`src/rtl/mips_multicycle.sv`:
```
// Multi-cycle MIPS-I subset core with one shared req/ack memory port for fetch and data,
// FSM control, a bus watchdog and sticky fault reporting.
module mips_multicycle #(
  parameter logic [31:0] RESET_PC       = 32'h0000_0000,
  parameter int          TIMEOUT_CYCLES = 16,
  parameter bit          HALT_ON_ERROR  = 1'b1
) (
  input  logic        clk,
  input  logic        reset,
  output logic        mem_req,
  output logic        mem_we,
  output logic [31:0] mem_addr,
  output logic [31:0] mem_wdata,
  input  logic [31:0] mem_rdata,
  input  logic        mem_ack,
  output logic        retired,
  output logic        halted,
  output logic [1:0]  error,
  output logic [31:0] pc_out
);

  typedef enum logic [2:0] {S_FETCH, S_DECODE, S_EXEC, S_MEM, S_WB, S_HALT} state_t;

  localparam logic [5:0] OP_RTYPE = 6'h00, OP_J = 6'h02, OP_JAL = 6'h03, OP_BEQ = 6'h04,
                         OP_BNE = 6'h05, OP_ADDI = 6'h08, OP_LW = 6'h23, OP_SW = 6'h2b;
  localparam logic [5:0] F_SLL = 6'h00, F_SRL = 6'h02, F_JR = 6'h08, F_ADD = 6'h20,
                         F_SUB = 6'h22, F_AND = 6'h24, F_OR = 6'h25, F_SLT = 6'h2a;
  localparam logic [1:0] E_NONE = 2'b00, E_ILLEGAL = 2'b01, E_TIMEOUT = 2'b10, E_MISALIGN = 2'b11;
  localparam logic [7:0] WD_LAST = 8'(TIMEOUT_CYCLES - 1);

  state_t      state;
  logic [31:0] pc, ir, mdr, alu_out;
  logic [7:0]  wd_cnt;
  logic [31:0] regs [32];

  logic [5:0]  op, funct;
  logic [4:0]  rs, rt, rd, shamt;
  logic [31:0] rs_val, rt_val, imm_se, pc_plus4, br_target, jump_target, mem_ea, alu_result;
  logic        legal, is_jr, is_mem_op, wait_cycle, timed_out;

  assign op          = ir[31:26];
  assign rs          = ir[25:21];
  assign rt          = ir[20:16];
  assign rd          = ir[15:11];
  assign shamt       = ir[10:6];
  assign funct       = ir[5:0];
  assign rs_val      = (rs == 5'd0) ? '0 : regs[rs];
  assign rt_val      = (rt == 5'd0) ? '0 : regs[rt];
  assign imm_se      = {{16{ir[15]}}, ir[15:0]};
  assign pc_plus4    = pc + 32'd4;
  assign br_target   = pc_plus4 + {imm_se[29:0], 2'b00};
  assign jump_target = {pc_plus4[31:28], ir[25:0], 2'b00};
  assign mem_ea      = rs_val + imm_se;
  assign is_jr       = (op == OP_RTYPE) && (funct == F_JR);
  assign is_mem_op   = (op == OP_LW) || (op == OP_SW);
  assign wait_cycle  = mem_req && !mem_ack;
  assign timed_out   = wait_cycle && (wd_cnt == WD_LAST);
  assign pc_out      = pc;

  always_comb begin
    legal      = 1'b0;
    alu_result = '0;
    case (op)
      OP_RTYPE: begin
        legal = funct inside {F_SLL, F_SRL, F_JR, F_ADD, F_SUB, F_AND, F_OR, F_SLT};
        case (funct)
          F_ADD:   alu_result = rs_val + rt_val;
          F_SUB:   alu_result = rs_val - rt_val;
          F_AND:   alu_result = rs_val & rt_val;
          F_OR:    alu_result = rs_val | rt_val;
          F_SLT:   alu_result = {31'b0, $signed(rs_val) < $signed(rt_val)};
          F_SLL:   alu_result = rt_val << shamt;
          F_SRL:   alu_result = rt_val >> shamt;
          default: alu_result = '0;
        endcase
      end
      OP_ADDI:                                  begin legal = 1'b1; alu_result = rs_val + imm_se; end
      OP_J, OP_JAL, OP_BEQ, OP_BNE, OP_LW, OP_SW: legal = 1'b1;
      default:                                  legal = 1'b0;
    endcase
  end

  // Per-state decisions: fault code, whether to start the next fetch (and from where), retire.
  logic [1:0]  fault;
  logic        go_fetch, do_retire, rf_we;
  logic [31:0] npc, rf_wdata;
  logic [4:0]  rf_waddr;

  // NOTE: every output of a combinational block gets a default first so no latch is inferred.
  always_comb begin
    fault     = E_NONE;
    go_fetch  = 1'b0;
    do_retire = 1'b0;
    npc       = pc_plus4;
    rf_we     = 1'b0;
    rf_waddr  = rd;
    rf_wdata  = alu_out;
    case (state)
      S_FETCH: if (timed_out) fault = E_TIMEOUT;
      S_DECODE: begin
        if (!legal) fault = E_ILLEGAL;
        else if (op == OP_J || op == OP_JAL) begin
          go_fetch  = 1'b1;
          do_retire = 1'b1;
          npc       = jump_target;
          if (op == OP_JAL) begin
            rf_we    = 1'b1;
            rf_waddr = 5'd31;
            rf_wdata = pc_plus4;
          end
        end else if (is_jr) begin
          if (rs_val[1:0] != 2'b00) fault = E_MISALIGN;
          else begin
            go_fetch  = 1'b1;
            do_retire = 1'b1;
            npc       = rs_val;
          end
        end
      end
      S_EXEC: begin
        if (op == OP_BEQ || op == OP_BNE) begin
          go_fetch  = 1'b1;
          do_retire = 1'b1;
          npc       = ((rs_val == rt_val) == (op == OP_BEQ)) ? br_target : pc_plus4;
        end else if (is_mem_op && mem_ea[1:0] != 2'b00) fault = E_MISALIGN;
      end
      S_MEM: begin
        if (timed_out) fault = E_TIMEOUT;
        else if (mem_req && mem_ack && op == OP_SW) begin
          go_fetch  = 1'b1;
          do_retire = 1'b1;
        end
      end
      S_WB: begin
        go_fetch  = 1'b1;
        do_retire = 1'b1;
        rf_we     = 1'b1;
        rf_waddr  = (op == OP_RTYPE) ? rd : rt;
        rf_wdata  = (op == OP_LW) ? mdr : alu_out;
      end
      default: ;
    endcase
    // Skip-on-fault mode: drop the faulting instruction and fetch the next one, no retire.
    if (fault != E_NONE && !HALT_ON_ERROR) begin
      go_fetch = 1'b1;
      npc      = pc_plus4;
    end
  end

  // NOTE: the register file has no reset; it maps onto RAM and software initialises it.
  always_ff @(posedge clk) begin
    if (rf_we && rf_waddr != 5'd0) regs[rf_waddr] <= rf_wdata;
  end

  // NOTE: sequential state uses non-blocking assignments only, so later lines in this block
  // override earlier ones for the same edge (go_fetch wins over the fault-time mem_req drop).
  always_ff @(posedge clk or posedge reset) begin
    if (reset) begin
      state     <= S_FETCH;
      pc        <= RESET_PC;
      mem_req   <= 1'b0;
      mem_we    <= 1'b0;
      mem_addr  <= '0;
      mem_wdata <= '0;
      retired   <= 1'b0;
      halted    <= 1'b0;
      error     <= E_NONE;
      ir        <= '0;
      mdr       <= '0;
      alu_out   <= '0;
      wd_cnt    <= '0;
    end else begin
      retired <= do_retire;
      if (wait_cycle) wd_cnt <= wd_cnt + 8'd1;
      if (fault != E_NONE) begin
        mem_req <= 1'b0;
        if (error == E_NONE) error <= fault;
        if (HALT_ON_ERROR) begin
          state  <= S_HALT;
          halted <= 1'b1;
        end
      end
      if (go_fetch) begin
        state    <= S_FETCH;
        pc       <= npc;
        mem_req  <= 1'b1;
        mem_we   <= 1'b0;
        mem_addr <= npc;
        wd_cnt   <= '0;
      end else if (fault == E_NONE) begin
        case (state)
          S_FETCH: begin
            if (!mem_req) begin
              // First fetch after reset: the request is issued from the reset PC.
              mem_req  <= 1'b1;
              mem_we   <= 1'b0;
              mem_addr <= pc;
              wd_cnt   <= '0;
            end else if (mem_ack) begin
              ir      <= mem_rdata;
              mem_req <= 1'b0;
              state   <= S_DECODE;
            end
          end
          S_DECODE: state <= S_EXEC;
          S_EXEC: begin
            alu_out <= alu_result;
            if (is_mem_op) begin
              mem_req   <= 1'b1;
              mem_we    <= (op == OP_SW);
              mem_addr  <= mem_ea;
              mem_wdata <= rt_val;
              wd_cnt    <= '0;
              state     <= S_MEM;
            end else state <= S_WB;
          end
          S_MEM: begin
            if (mem_req && mem_ack) begin
              mdr     <= mem_rdata;
              mem_req <= 1'b0;
              mem_we  <= 1'b0;
              state   <= S_WB;
            end
          end
          default: ;
        endcase
      end
    end
  end

endmodule

```
`config.mk`:
```
export PLATFORM = ihp-sg13g2
export DESIGN_NAME = mips_multicycle
export DESIGN_NICKNAME = d
export VERILOG_FILES = /design/src/rtl/mips_multicycle.sv
export SDC_FILE = /design/constraint.sdc
export NUM_CORES = 2
export LEC_CHECK = 0
export BUFFER_PORTS_ARGS = -buffer_cell sg13g2_buf_2
export CAP_MARGIN = 10
export CORE_MARGIN = 20
export CORE_UTILIZATION = 30
export DETAILED_ROUTE_END_ITERATION = 10
export PLACE_DENSITY = 0.47
export SETUP_SLACK_MARGIN = 0.15
export SLEW_MARGIN = 40
export SYNTH_ARGS = -nofsm -noshare
export SYNTH_HDL_FRONTEND = slang
export SYNTH_SLANG_ARGS = --single-unit
```
`constraint.sdc`:
```
create_clock -name clk -period 8.55 [get_ports clk]
set_clock_uncertainty 0.1 [all_clocks]
set_input_delay 0.855 -clock clk [delete_from_list [all_inputs] [get_ports clk]]
set_output_delay 0.855 -clock clk [all_outputs]
set_load 0.005 [all_outputs]
```
==> summary.txt <==
Placed design
  • Port Buffers: 136
  • RD Place Congestion: ~0.56
  • Dpl hpwl: roughly 350,000 um

Timing
  • Final Hold Fails: 0
  • Unrepaired setup endpoints after global routing: no
  • Tmin final: approximately 6.3 ns
  • Hold WS: 0.180 ns
  • Setup violations, final: 0
  • Period utilization: 0.735
  • FMAX: 0.159 GHz
  • Setup_tns: 0 ns
  • Max transition margin: 0.474
  • Max Slew Vio Count: 0
  • Worst Tran Pin Value: between 1 and 1.5 ns
  • Pins over their fanout limit: 2

Hold path
  • Worst hold path type: flip-flop to flip-flop

Setup path
  • Critical path peak fanout: 8
  • WP data required: 8.77 ns
  • CP endpoint kind: flip-flop
  • WS Path Type: flip-flop to flip-flop
  • WP data arrival: between 6 and 7 ns
  • Setup crit start kind: flip-flop

Global routing
  • Vias in the first global route: about 65,000
  • Largest net degree at the start of global routing: 17
  • Initial antenna violation count: 2
  • First-pass GRT wire length: ~600,000 um
  • Grt ovf: 0
  • GRT Overall Usage: 0.105

Pwr
  • Total power density per cell area: roughly 86 nW/um^2
  • Leakage: just under 20 uW
  • Max VDD drop: between 0.003 and 0.004 V

Clock tree
  • CTS clk-pin slew, worst paths: around 0.030 ns
  • CTS Root Cell: buf_16
  • Worst skew pair latency: 0.47 ns
  • Setup repair bufs after CTS: 0
  • CTS tree: done
  • Post-cts resize count: 0
  • Clock Path Buffers: 4
  • CTS buffer count: 200
  • TritonCTS sink count: 1,201
  • Hold Buf Count CTS: 0
  • H-tree depth: 5

Floorplanning
  • Row cnt: between 150 and 200
  • Chip height: just over 700 um
  • Core area: ~460,000 um^2
  • Initial Utilization: 0.303
  • Tap cells: 0
  • Die ar.: around 520,000 um^2
  • Die width: roughly 700 um
  • IO Pins: approximately 140

Final layout
  • Ratio of cells with drive above 1 in the final layout: 0.0410
  • Syn-to-layout area delta: 10.9%
  • Fin nets: approximately 9,400

Logic synthesis
  • Ys Warns: 2
  • Synthesized area: 138,000 um^2
  • Seq/Total Area, Yosys: 0.426
  • Cell count after synthesis: between 8,000 and 9,000
  • Avg Inst Size Synth: around 17 um^2
  • Yosys reg bits: between 1,000 and 1,500
  • Distinct cell type count after synthesis: 39

Drt
  • DRC viols: 0
  • Via/cell ratio: around 7.0
  • Routed length per placed instance: 46.3 um
  • Initial DRC Count: between 4,000 and 5,000
  • Antenna Nets Post-Route: 0
  • Via Count: 66,100
  • DRT Pass-1 Iters: 5
  • Total routed wirelength: about 430,000 um

Job
  • Max-cap violations: 0

Outcome
  • Violated checks: fanout limit
  • Outcome: complete, but fails checks
-- layout by cell type (no fill, tap or decap), types with 91 or more instances in the layout --
master / Yosys / layout
nor3_1: 112 / 112
and2_1: 117 / 117
a221oi_1: 138 / 138
nand2_1: 988 / 988
mux4_1: 450 / 450
dfrbpq_1: 1201 / 1201
mux2_1: 398 / 398
nand2b_1: 91 / 91
xnor2_1: 129 / 129
a22oi_1: 128 / 128
o21ai_1: 972 / 972
inv_1: 95 / 96
a21oi_1: 726 / 726
buf_1: 648 / 1010
buf_16: 20 / 210
buf_2: 164 / 142
nand3_1: 96 / 96
nor2_1: 910 / 910
tiehi: 1 / 992
-- worst max-delay path, stage by stage, from the launching register on --
cell	delay (ns)
dfrbpq_1	0.45
buf_2	0.30
buf_1	0.24
buf_1	0.25
buf_1	0.29
buf_1	0.27
buf_1	0.25
mux4_1	0.29
mux2_1	0.13
a22oi_1	0.12
nand2_2	0.33
xnor2_1	0.32
nand4_1	0.37
nor4_1	0.21
nand4_1	0.13
nor4_1	0.40
xnor2_1	0.30
nor2_1	0.30
nand2_1	0.34
buf_1	0.22
or4_1	0.23
a221oi_1	0.19
o21ai_1	0.10
-- metrics by stage --
| stage | util | power [uW] | std cells | instance area, um^2 | setup WS [ns] |
|---|---|---|---|---|---|
| floorplan | - | 7720 | 9036 | 145000 | 3.85 |
| global placement | 0.314 | 7720 | 9164 | 143000 | 2.36 |
| detailed placement | 0.315 | 7720 | 9167 | 143000 | 2.30 |
| CTS | 0.335 | 13200 | 9378 | 153000 | 2.31 |
| global route | 0.336 | 13400 | 9380 | 153000 | 1.82 |
| finish | 0.336 | 13200 | 9387 | 153000 | 2.27 |
-- logic make-up (layout without fill, tap and decap cells) --
kind of cell           after synthesis  in the layout  share of synthesized area
AND/OR/NAND/NOR                   2649           2649                      0.155
AO/OA/AOI/OAI                     2045           2045                      0.144
flip-flops                        1201           1201                      0.426
buffers and inverters             1125           1469                     0.0801
multiplexers                       848            848                      0.176
XOR/XNOR                           176            176                     0.0185
other                                1            999                  0.0000526
-- sequential cells by signal, summed over array words and instances (netlist names) --
signal / cells
mem_addr: 32
state: 3
halted: 1
pc_out: 32
regs: 992
mem_wdata: 32
wd_cnt: 8
mem_we: 1
retired: 1
error: 2
ir: 32
mem_req: 1
mdr: 32
alu_out: 32
-- final cells by class --
cell class,count,area (um^2)
clock buffer,210,9530
clock inverter,1,5.44
antenna,7,38.1
sequential,1201,58800
timing repair buffer,1157,8740
tie,992,7200
multi-input combinational,5718,68200
fill,29500,303000
inverter,101,561
-- power by group --
part / switching (uW) / total [uW] / internal (uW)
Clock: 1910 / 5500 / 3580
Combinational: 69.9 / 77.2 / 6.26
Sequential: 0 / 7590 / 7590
Total: 1980 / 13200 / 11200
-- synth_stat cells --
cell	number	area [um^2]
dfrbpq_1	1201	58800
nand2_1	988	7170
o21ai_1	972	8820
nor2_1	910	6600
a21oi_1	726	6590
buf_1	648	4700
mux4_1	450	17100
mux2_1	398	7220
buf_2	164	1490
a221oi_1	138	2000
xnor2_1	129	1870
a22oi_1	128	1390
buf_4	124	1800
and2_1	117	1060
nor3_1	112	1020
nand3_1	96	871
inv_1	95	517
nand2b_1	91	826
a21o_1	77	978
buf_8	68	1600
nor2b_1	62	562
or2_1	57	517
xor2_1	47	682
nand4_1	44	479
nor4_1	37	403
or4_1	28	406
or3_1	27	343
nand3b_1	22	279
and3_1	20	254
and4_1	20	290
buf_16	20	907
nor4_2	9	196
inv_2	6	43.5
a21oi_2	4	58.1
nor3_2	4	65.3
nor2_2	3	32.7
nand2_2	1	10.9
nand2b_2	1	14.5
tiehi	1	7.26
-- metal layers --
layer	GRT usage	up-vias	routed length, um
Metal2	0.232	32200	202000
Metal3	0.182	2393	207000
Metal5	0.000753	-	1630
Metal1	-	31400	-
Metal4	0.00906	93	24500
-- final timing paths --
check / slack (ns) / cells past startpoint / from / end
max: 2.27 / 22 / ir[23]$_DFFE_PP0P_ / mem_addr[27]$_DFFE_PP0P_
min: 0.18 / 2 / mem_wdata[29]$_DFFE_PP0P_ / mem_wdata[29]$_DFFE_PP0P_
max reg2reg: 2.27 / 22 / ir[23]$_DFFE_PP0P_ / mem_addr[27]$_DFFE_PP0P_
min reg2reg: 0.18 / 2 / mem_wdata[29]$_DFFE_PP0P_ / mem_wdata[29]$_DFFE_PP0P_
max in group asynchronous: 6.40 / 6 / reset / ir[21]$_DFFE_PP0P_
min in group asynchronous: 0.87 / 3 / reset / mem_addr[0]$_DFFE_PP0P_
(Power assumes the default switching activity.)
